--- src/rtl/step_burst_gen.sv ---
// Burst generator for the single-step emulator clock gate: one start command
// becomes N go pulses, each followed by a guaranteed low gap.
module step_burst_gen #(
  parameter int CNT_WIDTH = 16,
  parameter int HIGH_CYC  = 1,
  parameter int LOW_CYC   = 1
) (
  input  logic                 __emu_clk,
  input  logic                 __emu_rst_n,
  input  logic                 start_i,
  input  logic [CNT_WIDTH-1:0] n_steps_i,
  input  logic                 abort_i,
  output logic                 go_o,
  output logic                 busy_o,
  output logic                 done_o,
  output logic                 aborted_o,
  output logic [CNT_WIDTH-1:0] steps_done_o
);

  localparam int PH_MAX = (HIGH_CYC > LOW_CYC) ? HIGH_CYC : LOW_CYC;
  localparam int PH_W   = (PH_MAX > 1) ? $clog2(PH_MAX) : 1;
  localparam logic [PH_W-1:0] HIGH_LOAD = PH_W'(HIGH_CYC - 1);
  localparam logic [PH_W-1:0] LOW_LOAD  = PH_W'(LOW_CYC - 1);

  typedef enum logic [1:0] {
    IDLE = 2'd0,
    HIGH = 2'd1,
    LOW  = 2'd2
  } state_t;

  state_t               state;
  logic [CNT_WIDTH-1:0] target;
  logic [PH_W-1:0]      phase;
  logic                 abort_pend;
  logic                 drain_abort;

  // An abort seen on the very last LOW cycle must still be reported.
  assign drain_abort = abort_pend | abort_i;

  always_ff @(posedge __emu_clk or negedge __emu_rst_n) begin
    if (!__emu_rst_n) begin
      state        <= IDLE;
      target       <= '0;
      phase        <= '0;
      abort_pend   <= 1'b0;
      go_o         <= 1'b0;
      busy_o       <= 1'b0;
      done_o       <= 1'b0;
      aborted_o    <= 1'b0;
      steps_done_o <= '0;
    end else begin
      done_o <= 1'b0;
      case (state)
        IDLE: begin
          if (start_i && !abort_i) begin
            target     <= n_steps_i;
            aborted_o  <= 1'b0;
            abort_pend <= 1'b0;
            if (n_steps_i != '0) begin
              steps_done_o <= CNT_WIDTH'(1);
              go_o         <= 1'b1;
              busy_o       <= 1'b1;
              phase        <= HIGH_LOAD;
              state        <= HIGH;
            end else begin
              steps_done_o <= '0;
              done_o       <= 1'b1;
            end
          end
        end

        // The rising edge already went out, so an abort here only cuts the
        // high time short; the full low gap still follows.
        HIGH: begin
          if (abort_i || phase == '0) begin
            go_o       <= 1'b0;
            phase      <= LOW_LOAD;
            abort_pend <= abort_i;
            state      <= LOW;
          end else begin
            phase <= phase - PH_W'(1);
          end
        end

        LOW: begin
          if (phase == '0) begin
            if (drain_abort || steps_done_o == target) begin
              busy_o     <= 1'b0;
              done_o     <= 1'b1;
              aborted_o  <= drain_abort;
              abort_pend <= 1'b0;
              state      <= IDLE;
            end else begin
              go_o         <= 1'b1;
              steps_done_o <= steps_done_o + CNT_WIDTH'(1);
              phase        <= HIGH_LOAD;
              state        <= HIGH;
            end
          end else begin
            phase <= phase - PH_W'(1);
            if (abort_i) abort_pend <= 1'b1;
          end
        end

        default: state <= IDLE;
      endcase
    end
  end

endmodule
--- config.mk ---
export PLATFORM = asap7
export DESIGN_NAME = step_burst_gen
export DESIGN_NICKNAME = d
export VERILOG_FILES = /design/src/rtl/step_burst_gen.sv
export SDC_FILE = /design/constraint.sdc
export NUM_CORES = 1
export LEC_CHECK = 0
export BUFFER_PORTS_ARGS = -buffer_cell BUFx2_ASAP7_75t_R
export CORE_UTILIZATION = 45
export CORNER = WC
export CTS_CLUSTER_SIZE = 16
export DETAILED_ROUTE_END_ITERATION = 10
export PLACE_DENSITY_LB_ADDON = 0.3
export SETUP_SLACK_MARGIN = 20.0
export SLEW_MARGIN = 20
export SYNTH_ARGS = -nofsm -noshare
export SYNTH_HDL_FRONTEND = slang
export SYNTH_SLANG_ARGS = --single-unit
--- constraint.sdc ---
# times in ps, capacitances in fF
create_clock -name __emu_clk -period 1180 [get_ports __emu_clk]
set_input_delay 59 -clock __emu_clk [delete_from_list [all_inputs] [get_ports __emu_clk]]
set_output_delay 59 -clock __emu_clk [all_outputs]
set_load 2 [all_outputs]
==> Yosys cells after proc, flatten, opt, wreduce, memory -nomap -nowiden <==
Index checks and enable logic that the tools add are counted.
{ "classes": {"n_eq_ne": 11, "bitwise_logic": 2, "mux": 38, "reduce_logical": 16, "addsub": 2} }
{ "ops": {"columns": ["operator", "n"], "rows": [
  ["16-bit 2-to-1 mux", 3],
  ["16-bit one-hot mux with 2 select lines", 1],
  ["1-bit 2-to-1 mux", 23],
  ["16-bit by 1-bit adder with 16-bit output, second input constant", 1],
  ["16-bit == test", 1],
  ["16-bit nonzero test", 1],
  ["2-bit != test, second input constant", 6],
  ["4-bit AND reduction", 3],
  ["5-bit AND reduction", 2],
  ["1-bit one-hot mux with 3 select lines", 3],
  ["2-bit 2-to-1 mux", 4],
  ["3-bit != test, second input constant", 2],
  ["1-bit one-hot mux with 2 select lines", 3],
  ["2-bit one-hot mux with 3 select lines", 1],
  ["6-bit AND reduction", 1],
  ["3-bit AND reduction", 1],
  ["3-bit nonzero test", 1],
  ["2-bit by 1-bit == test with 1-bit output, second input constant", 1],
  ["2-bit == test, second input constant", 1],
  ["2-bit logical NOT", 1],
  ["1-bit logical OR", 2],
  ["2-bit AND reduction", 1],
  ["2-bit nonzero test", 1],
  ["1-bit logical AND", 1],
  ["4 further kinds", 4]
]} }
{ "totals": {"input_bits": 20, "wordCells": 78, "ff_bits": 40, "out_inout_bits": 20} }

==> Longest topological paths before layout <==
Gate-level depths: netlist of run 1.
{ "logic_depth": {"ltp_word": 5, "ltp_mapped": 8, "ltp_nobuf": 6} }

==> Worst setup path after synthesis of run 1 <==
No wires, ideal clock.
{ "synth_timing": {"path_kind": "reg2reg", "from": "reg steps_done_o[3]", "to": "reg steps_done_o[14]", "n_path_buf": 0, "slack_ps": 679.0, "period_less_slack_ps": 501.0, "setup_ps": 35.4, "arrival_ps": 465.6, "path_stages_with_launch": 7, "required_time_ps": 1144.6, "cell_sequence": "DFFASRHQNx1 > OR5x2 > OR5x2 > OR3x1 > INVx1 > AND3x1 > AO221x2"} }
{ "synth_between": {"elab_chain_len": 4} }
{ "synth_rtl": {"columns": ["item", "line", "source"], "rows": [
  ["start: declaration", "17", "output logic [CNT_WIDTH-1:0] steps_done_o"],
  ["start signal: assignment", "95", "steps_done_o <= steps_done_o + CNT_WIDTH'(1);"],
  ["16-bit by 1-bit adder with 16-bit output or 16-bit == test (tied branches)", "95, 87", null],
  ["16-bit 2-to-1 mux or 1-bit logical OR (tied branches)", "87", "if (drain_abort || steps_done_o == target) begin"],
  ["16-bit 2-to-1 mux or 2-bit != test (tied branches)", null, null],
  ["16-bit one-hot mux with 2 select lines or 4-bit AND reduction (tied branches)", null, null]
]} }
Several ways; a longest one is shown, not always the timed one. The select of a mux whose other input is x is not followed.
A chain may end at the register's enable or synchronous reset.

==> Worst setup path in the final report of run 1 <==
{ "layout_timing": {"from": "reg steps_done_o[8]", "to": "reg steps_done_o[3]"} }
{ "layout_between": {"elab_chain_len": 4} }
{ "layout_rtl": {"columns": ["item", "line"], "rows": [
  ["16-bit == test", "87"],
  ["1-bit logical OR", "87"],
  ["2-bit != test (no line)", null],
  ["4-bit AND reduction (no line)", null]
]} }
Every way passes these cells.

==> flow_metrics.py, run 1 <==
metrics = {
    "setup_path": {
        "worstSetupPathType": "flip-flop to flip-flop",
        "endpoint_kind": "flip-flop",
        "reg2regPathDepth": 6,
        "cp-startpoint": "steps_done_o[8]",
        "required_ps": 1235,
        "reg2reg_to": "steps_done_o[3]",
        "crit_path_start_kind": "flip-flop",
        "rrSetupSlack_ps": 602,
        "crit_arrival_ps": 633,
        "endpoint": "steps_done_o[3]",
        "reg2reg_from": "steps_done_o[8]",
        "cp_max_fo": 14,
    },
    "sta": {
        "fin_crit_ps": 578,
        "finalMaxSlewViolations": 0,
        "max-slew-margin-rel": 0.279,
        "tightest_slew_ps": 231,
        "setup_ws_ps": 602,
        "setup_violations": 0,
        "hold_violations": 0,
        "whs_ps": 8.99,
        "fin_tns_setup_ps": 0,
        "timing.final.crit_share": 0.490,
        "skew_ps": 9.90,
        "fmax_ghz": 1.73,
        "grt_setup_unrepaired": "no",
    },
    "yosys": {
        "synth_top_area_cell": "DFFASRHQNx1",
        "yosys_warnings": 1,
        "seq_area_frac_synth": 0.454,
        "synth.top_cell.area_share": 0.454,
        "avgSynthCellArea_um2": 0.143,
        "netlist_instances": 228,
        "synth_area_um2": 32.6,
        "synth.distinct_cells": 29,
        "async_reset_ff_frac": 1.00,
        "synth-main-ff-cell": "DFFASRHQNx1",
        "ys_ff_latch": 39,
        "ys_top_cells_by_area": "DFFASRHQNx1 (45%), AO21x1 (8.1%), XNOR2x2 (7.9%), NOR2x1 (6.7%), INVx1 (3.6%)",
    },
    "power_and_ir_drop": {
        "seqPwrFrac": 0.426,
        "leakagePower_nw": 396,
        "internal-power_mw": 0.0621,
        "p_per_area_nw_per_um2": 2380,
        "peakVddDrop_mv": 0.606,
        "comb_power_share": 0.390,
        "switching_share": 0.350,
        "pwr-share-clk": 0.184,
        "net-switching-power_mw": 0.0337,
    },
    "route": {
        "via_per_inst": 6.15,
        "drtAntennaViolNets": 0,
        "drtIter0Drc": 79,
        "wl_per_cell_um": 1.67,
        "highest_layer": "M5",
        "wl_m4_um": 55,
        "post-route-drc-count": 0,
        "vias": 2373,
        "dr.pass1.iters": 2,
        "drt_wl_total_um": 644,
        "route.m3.wl_um": 302,
        "wl_m2_um": 266,
    },
    "floorplan": {
        "initial_utilization": 0.459,
        "die_y_um": 10.5,
        "core_um2": 71.0,
        "rows": 31,
        "io_pins": 40,
        "die_w_um": 10.5,
        "die_area_um2": 110,
    },
    "cts": {
        "clock-sinks": 39,
        "post_cts_resized": 0,
        "cts_tree": "done",
        "cts_max_path_buffers": 2,
        "cts_buffers": 5,
        "clk_latency_ps": 82,
        "root_buffer": "BUFx2",
        "htree_levels": 2,
        "path_clk_slew_ps": 62,
    },
    "grt": {
        "grt.overflow.total": 0,
        "grt_pass1_wl_um": 1030,
        "grt_usage": 0.0735,
        "grt_max_degree": 35,
        "grt_pass1_vias": 2220,
    },
    "cells_and_area": {
        "fin_nets": 343,
        "drive_gt1_frac": 0.364,
        "n_antenna_cell": 0,
        "final_common_cell": "BUFx2",
        "fill_cells": 382,
        "area_delta_synth_final_pct": 24.0,
        "final_cell_mix": "BUFx2 (65), DFFASRHQNx1 (39), TIEHIx1 (39)",
    },
    "place": {
        "place_hpwl_um": 491,
        "place_ws_ps": 610,
        "gp_congestion": 0.563,
        "numPortBuffers": 39,
    },
    "outcome": {
        "outcome": "finished clean",
    },
    "worst_hold_path": {
        "holdCritPathClass": "input pin to flip-flop",
    },
    "job": {
        "max_cap_viol_count": 0,
    },
}
## synthesized netlist by cell type, types with 3 or more instances
library cell and instances:
AOI21x1 6, AND2x2 13, DFFASRHQNx1 39, OR4x1 4, AO21x1 30, NAND2x1 7, OAI21x1 4, NOR2x1 25
OR3x1 5, BUFx2 8, INVx1 27, OA211x2 3, OR2x2 4, OA21x2 6, XNOR2x2 16, AND3x1 9
OR5x1 3
## state kept, by name, summed over array words and instances (netlist names)
name          cells
go_o              1
abort_pend        1
aborted_o         1
state             2
done_o            1
target           16
steps_done_o     16
busy_o            1
## how the worst min path moves through the flow
stage | startpoint | to | slack [ps] | cells past startpoint
after floorplan | __emu_rst_n | abort_pend | 31 | 0
after global placement | __emu_rst_n | steps_done_o[10] | 80 | 1
after detailed placement | __emu_rst_n | steps_done_o[10] | 80 | 1
after CTS | n_steps_i[8] | target[8] | 0.4 | 2
after global routing | abort_i | abort_pend | 6 | 2
final | abort_i | abort_pend | 9 | 2
## power groups by stage
stage | registers [mW] | clock network [mW] | logic, mW
after global routing | 0.0416 | 0.0187 | 0.0393
after global placement | 0.0418 | 0 | 0.0364
after detailed placement | 0.0418 | 0 | 0.0367
after floorplan | 0.0405 | 0 | 0.0304
after CTS | 0.0410 | 0.0179 | 0.0375
final | 0.0410 | 0.0177 | 0.0375
## repair_timing
action                    CTS  global route
setup buffers               0             0
hold buffers               16             3
hold endpoints to repair   27             3
## critical path, cell delays in order (launching register included)
cell         delay [ps]
DFFASRHQNx1         136
XNOR2x2              58
AND4x1               44
AND5x1               64
AO21x1              110
AND2x2               87
AO32x1               50
## layer usage
layer / vias to the layer above / GRT usage
M1: 917 / -
M2: 1311 / 0.179
M3: 126 / 0.138
M4: 19 / 0.0250
M5: 0 / 0.0184
M6: 0 / 0
M7: - / 0
## final cells by class
| type | instances | area, um2 | share of cell area |
|---|---|---|---|
| Tap cell | 62 | 1.81 | 0.0447 |
| Sequential cell | 39 | 14.8 | 0.366 |
| Clock buffer | 6 | 0.569 | 0.0141 |
| Multi-Input combinational cell | 151 | 15.8 | 0.391 |
| Tie cell | 39 | 1.71 | 0.0422 |
| Inverter | 27 | 1.18 | 0.0292 |
| Timing Repair Buffer | 60 | 4.37 | 0.108 |
| Clock inverter | 2 | 0.175 | 0.00433 |
## logic make-up (layout without fill, tap and decap cells)
logic type / Yosys count / in the layout / share of synthesized area
simple gates: 77 / 77 / 0.218
compound gates: 58 / 58 / 0.189
flops: 39 / 39 / 0.454
buf+inv: 37 / 95 / 0.0595
xor+xnor: 16 / 16 / 0.0788
other cells: 1 / 39 / 0.00134
## stage by stage
step / utilization / cells / power (mW) / area [um2]
floorplan: - / 266 / 0.0709 / 34.2
global placement: 0.539 / 359 / 0.0782 / 38.3
detailed placement: 0.539 / 359 / 0.0785 / 38.3
CTS: 0.566 / 383 / 0.0964 / 40.2
global route: 0.569 / 386 / 0.0996 / 40.4
finish: 0.569 / 386 / 0.0962 / 40.4
(Power assumes the default switching activity.)
==> inputs of run 2 (changes only) <==
Settings changed: ABC_AREA from default to 1.
Clock period 1180 ps to 484 ps, I/O delays scaled along.
==> run 2 against run 1 <==
Total power rose to 3.8 times the previous value; register-to-register slack got worse by 570 ps; wire length rose by 16%.
==> flow_metrics.py, run 2 <==
metrics = {
    "outcome": {
        "outcome": "finished clean",
    },
    "place": {
        "dp.cells": 436,
        "place_hpwl_um": 558,
        "gp_congestion": 0.549,
        "numPortBuffers": 39,
    },
    "yosys": {
        "ys_ff_latch": 39,
        "synth.distinct_cells": 27,
        "seq_area_frac_synth": 0.363,
        "async_reset_ff_frac": 1.00,
        "synth_top_area_cell": "DFFASRHQNx1",
        "avgSynthCellArea_um2": 0.140,
        "ys_top_cells_by_area": "DFFASRHQNx1 (36%), NOR2x1 (11%), NAND2x1 (9.0%), XOR2x2 (8.7%), XNOR2x1 (5.2%)",
        "yosys_warnings": 1,
        "netlist_instances": 291,
        "synth-main-ff-cell": "DFFASRHQNx1",
        "synth.top_cell.area_share": 0.363,
        "synth_area_um2": 40.8,
        "yosysMostFrequentCell": "NOR2x1",
        "ys_top_cells_by_count": "NOR2x1 (51), NAND2x1 (42), DFFASRHQNx1 (39), INVx1 (32), XOR2x2 (22)",
    },
    "setup_path": {
        "path_delay_family": "simple AND/OR/NAND/NOR gates",
        "crit_path_start_kind": "flip-flop",
        "required_ps": 538,
        "critPathMaxStageDelay_ps": 120,
        "cp-startpoint": "steps_done_o[8]",
        "cp.depth": 9,
        "rrSetupSlack_ps": 34,
        "cp_slowest_cell": "DFFASRHQNx1",
        "worstSetupPathType": "flip-flop to flip-flop",
        "reg2reg_from": "steps_done_o[8]",
        "endpoint_kind": "flip-flop",
        "reg2regPathDepth": 9,
        "worstPathCellList": "BUFx3 -> XOR2x2 -> NOR2x1 -> NAND2x1 -> NOR2x1 -> AOI21x1 -> NOR2x1 -> OAI21x1 -> NAND2x1",
        "path_buf_inv": 1,
        "cp_max_fo": 9,
        "path_common_cell": "NOR2x1",
        "reg2reg_to": "steps_done_o[15]",
        "crit_arrival_ps": 504,
    },
    "sta": {
        "tightest_slew_ps": 205,
        "max-slew-margin-rel": 0.359,
        "fmax_ghz": 2.22,
        "setup_violations": 0,
        "skew_ps": 9.15,
        "grt_setup_unrepaired": "yes",
        "fin_tns_setup_ps": 0,
        "hold_violations": 0,
        "fin_crit_ps": 450,
        "finalMaxSlewViolations": 0,
        "timing.final.crit_share": 0.930,
    },
    "cts": {
        "cts_tree": "done",
        "cts_max_path_buffers": 2,
        "path_clk_slew_ps": 58,
        "htree_levels": 2,
        "clk_latency_ps": 82,
        "root_buffer": "BUFx2",
        "cts_buffers": 5,
        "clock-sinks": 39,
    },
    "route": {
        "vias": 2796,
        "drtIter0Drc": 46,
        "drtAntennaViolNets": 0,
        "drt_wl_total_um": 749,
        "via_per_inst": 5.55,
        "post-route-drc-count": 0,
        "wl_per_cell_um": 1.49,
        "dr.pass1.iters": 3,
    },
    "floorplan": {
        "die_area_um2": 133,
        "initial_utilization": 0.470,
        "io_pins": 40,
        "core_um2": 86.8,
        "rows": 34,
        "die_w_um": 11.5,
        "die_y_um": 11.5,
    },
    "cells_and_area": {
        "fill_cells": 476,
        "n_antenna_cell": 0,
        "area_delta_synth_final_pct": 26.7,
        "final_common_cell": "BUFx2",
        "utilization": 0.595,
        "multi_input_area_um2": 22.6,
        "final_cell_mix": "BUFx2 (117), NOR2x1 (51), NAND2x1 (42)",
        "stdcell_count": 504,
        "top_regs": "steps_done_o (16), target (16), state (2)",
        "seq_area_um2": 14.8,
        "fin_nets": 455,
        "drive_gt1_frac": 0.372,
    },
    "power_and_ir_drop": {
        "leakagePower_nw": 518,
        "p_per_area_nw_per_um2": 7060,
        "peakVddDrop_mv": 2.34,
    },
    "grt": {
        "grt_pass1_wl_um": 1230,
        "grt_max_degree": 33,
        "grt_pass1_vias": 2726,
        "grt.overflow.total": 0,
        "grt_usage": 0.0709,
    },
    "job": {
        "max_cap_viol_count": 0,
    },
    "worst_hold_path": {
        "holdCritPathClass": "input pin to async pin",
    },
}
## run 2: cell types whose count changed after synthesis, sizes merged, moves of 4 or more
| cell | change |
|---|---|
| AND2 | -10 |
| AND3 | -8 |
| AO21 | -10 |
| BUF | +5 |
| INV | +6 |
| NAND2 | +38 |
| NOR2 | +27 |
| OAI21 | +12 |
| OAI22 | +9 |
| OR2 | -4 |
| OR5 | -5 |
| XOR2 | +22 |
## run 2: worst register-to-register path, stage by stage, from the launching register on
cell	delay (ps)
DFFASRHQNx1	120
BUFx3	41
XOR2x2	40
NOR2x1	20
NAND2x1	19
NOR2x1	21
AOI21x1	26
NOR2x1	78
OAI21x1	34
NAND2x1	25
## run 2: how the worst max path moves through the flow
stage | endpoint | slack (ps)
floorplan | steps_done_o[9] | 37
global placement | steps_done_o[12] | 27
detailed placement | steps_done_o[12] | 16
CTS | steps_done_o[12] | 19
global route | steps_done_o[14] | 13
finish | steps_done_o[15] | 34
## run 2: what timing repair did
action / in CTS / in global routing
gates resized for setup: 0 / 1
setup buffers: 5 / 17
hold buffers: 38 / 0
pin swaps: 0 / 4
setup endpoints to repair: 4 / 8
endpoints found under the hold margin: 49 / 0
## run 2: where the power goes
group          total [mW]  switching [mW]  internal, mW
combinational       0.200           0.101        0.0986
clock              0.0432          0.0256        0.0175
sequential          0.122          0.0282        0.0934
## run 2: logic make-up after synthesis
kind of cell    Yosys count  share of synthesized area
buf+inv                  48                     0.0819
xor+xnor                 39                      0.158
flops                    39                      0.363
other cells               1                    0.00107
compound gates           54                      0.146
simple gates            110                      0.250
## run 2: cell type report
type	count	share of cell area
multi-input cells	203	0.437
flip-flops and latches	39	0.286
repair buffers	114	0.162
well taps	68	0.0384
tie cells	39	0.0330
inverters	33	0.0282
clock buffers	7	0.0124
clock inverters	1	0.00169
## run 2: routing by layer
| layer | wire length [um] | track usage | vias up |
|---|---|---|---|
| M1 | - | - | 1130 |
| M2 | 280 | 0.152 | 1526 |
| M3 | 392 | 0.149 | 112 |
| M4 | 48 | 0.0224 | 28 |
| M5 | 27 | 0.0213 | 0 |
| M6 | 0 | 0 | 0 |
| M7 | 0 | 0 | - |
## run 2: metrics by stage
step	power, mW	hold slack (ps)	setup WS (ps)	cell area (um2)
finish	0.365	7.21	33.7	51.6
global route	0.381	4.49	13.2	51.6
CTS	0.365	7.00	19.3	50.3
detailed placement	0.314	62.8	15.9	46.5
global placement	0.312	62.4	27.2	46.5
floorplan	0.293	-4.05	36.5	42.4
==> inputs of run 3 (changes only) <==
Settings changed: ABC_AREA 1 to default.
==> run 3 against run 2 <==
Cell area shrank 13%; global-route usage increased by 0.82 points; non-clock buffer count shrank 1; register-to-register slack worse by 31 ps.
==> flow_metrics.py, run 3 (same netlist as run 1, synthesis figures left out) <==
metrics = {
    "setup_path": {
        "path_common_cell": "OR5x2",
        "reg2reg_from": "steps_done_o[2]",
        "critPathMaxStageDelay_ps": 120,
        "cp_max_fo": 4,
        "worstPathCellList": "OR5x2 -> OR5x2 -> OR3x1 -> INVx1 -> AND3x1 -> AO221x2",
        "reg2regPathDepth": 6,
        "cp_slowest_cell": "DFFASRHQNx1",
        "crit_path_start_kind": "flip-flop",
        "cp-startpoint": "steps_done_o[2]",
        "worstSetupPathType": "flip-flop to flip-flop",
        "endpoint_kind": "flip-flop",
        "required_ps": 539,
        "crit_arrival_ps": 536,
    },
    "grt": {
        "grt_pass1_wl_um": 1130,
        "grt_pass1_vias": 2491,
        "grt_max_degree": 35,
        "grt_usage": 0.0790,
        "grt.overflow.total": 0,
    },
    "cells_and_area": {
        "n_antenna_cell": 0,
        "fill_cells": 395,
        "area_delta_synth_final_pct": 38.0,
        "utilization": 0.633,
        "final_cell_mix": "BUFx2 (108), DFFASRHQNx1 (39), TIEHIx1 (39)",
        "stdcell_count": 440,
        "final_common_cell": "BUFx2",
        "fin_nets": 397,
        "top_regs": "steps_done_o (16), target (16), state (2)",
        "drive_gt1_frac": 0.460,
    },
    "sta": {
        "setup_ws_ps": 3.00,
        "max-slew-margin-rel": 0.437,
        "fin_crit_ps": 481,
        "timing.final.crit_share": 0.994,
        "fmax_ghz": 2.08,
        "setup_violations": 0,
        "grt_setup_unrepaired": "yes",
        "finalMaxSlewViolations": 0,
        "hold_violations": 0,
        "whs_ps": 6.10,
        "skew_ps": 10.2,
        "tightest_slew_ps": 180,
    },
    "place": {
        "place_hpwl_um": 510,
        "place_ws_ps": 8.64,
        "gp_congestion": 0.555,
        "dp.cells": 378,
        "numPortBuffers": 39,
    },
    "floorplan": {
        "core_um2": 71.0,
        "die_y_um": 10.5,
        "rows": 31,
        "initial_utilization": 0.459,
        "die_area_um2": 110,
        "die_w_um": 10.5,
        "io_pins": 40,
    },
    "cts": {
        "clk_latency_ps": 82,
        "cts_max_path_buffers": 2,
        "root_buffer": "BUFx2",
        "htree_levels": 2,
        "clock-sinks": 39,
        "cts_buffers": 5,
        "path_clk_slew_ps": 62,
        "cts_tree": "done",
    },
    "worst_hold_path": {
        "whs_path_depth": 4,
        "holdCritPathClass": "input pin to flip-flop",
        "min_from": "start_i",
    },
    "route": {
        "via_per_inst": 5.98,
        "drtIter0Drc": 48,
        "dr.pass1.iters": 3,
        "drtAntennaViolNets": 0,
        "drt_wl_total_um": 714,
        "wl_per_cell_um": 1.62,
        "post-route-drc-count": 0,
        "vias": 2631,
    },
    "power_and_ir_drop": {
        "p_per_area_nw_per_um2": 5500,
        "peakVddDrop_mv": 2.05,
        "design_power_total_mw": 0.247,
        "leakagePower_nw": 485,
    },
    "outcome": {
        "outcome": "finished clean",
    },
    "job": {
        "max_cap_viol_count": 0,
    },
}
[run 3: worst max-delay path: cells and delay by family, from the launching register on]
family,cells,cell delay [ps]
simple gates,4,270
compound gates,1,41
buf+inv,1,23
flops,1,120
[run 3: layer usage]
layer | track usage | routed length [um] | up-vias
M7 | 0 | 0 | -
M6 | 0 | 0 | 0
M5 | 0.0199 | 17 | 0
M4 | 0.0250 | 63 | 23
M3 | 0.162 | 357 | 161
M2 | 0.178 | 276 | 1420
M1 | - | - | 1027
[run 3: metrics by stage]
stage / instance area [um2] / setup TNS (ps)
6_report: 44.9 / 0
5_1_grt: 44.9 / -15.8
4_1_cts: 43.7 / 0
3_5_place_dp: 39.7 / 0
3_3_place_gp: 39.7 / 0
2_1_floorplan: 34.3 / -27.5
[run 3: what timing repair did]
item,4_1_cts,5_1_grt
setup endpoints to repair,10,16
gates cloned,0,2
endpoints found under the hold margin,43,0
hold buffers,37,0
resized for setup,2,9
pin swaps,7,11
setup buffers,7,8
[run 3: final timing paths]
check	slack, ps	endpoint
setup reg to reg	3	steps_done_o[15]
setup / recovery	3	steps_done_o[15]
hold reg to reg	83	aborted_o
max in group asynchronous	396	target[12]
min in group asynchronous	9	target[6]
hold / removal	6	abort_pend
[run 3: where the power goes]
part / total, mW / internal, mW / switching (mW) / leakage (nW)
Combinational: 0.107 / 0.0606 / 0.0458 / 391
Clock: 0.0428 / 0.0169 / 0.0259 / 11.8
Sequential: 0.0976 / 0.0829 / 0.0146 / 82.6
[run 3: cell type report]
cell class                 count  area (um2)  share of cell area
inverter                      27        1.20              0.0266
multi-input combinational    152        16.2               0.360
clock inverter                 2       0.175             0.00389
sequential                    39        14.8               0.329
timing repair buffer         113        8.53               0.190
tap                           62        1.81              0.0402
clock buffer                   6       0.569              0.0127
tie                           39        1.71              0.0380
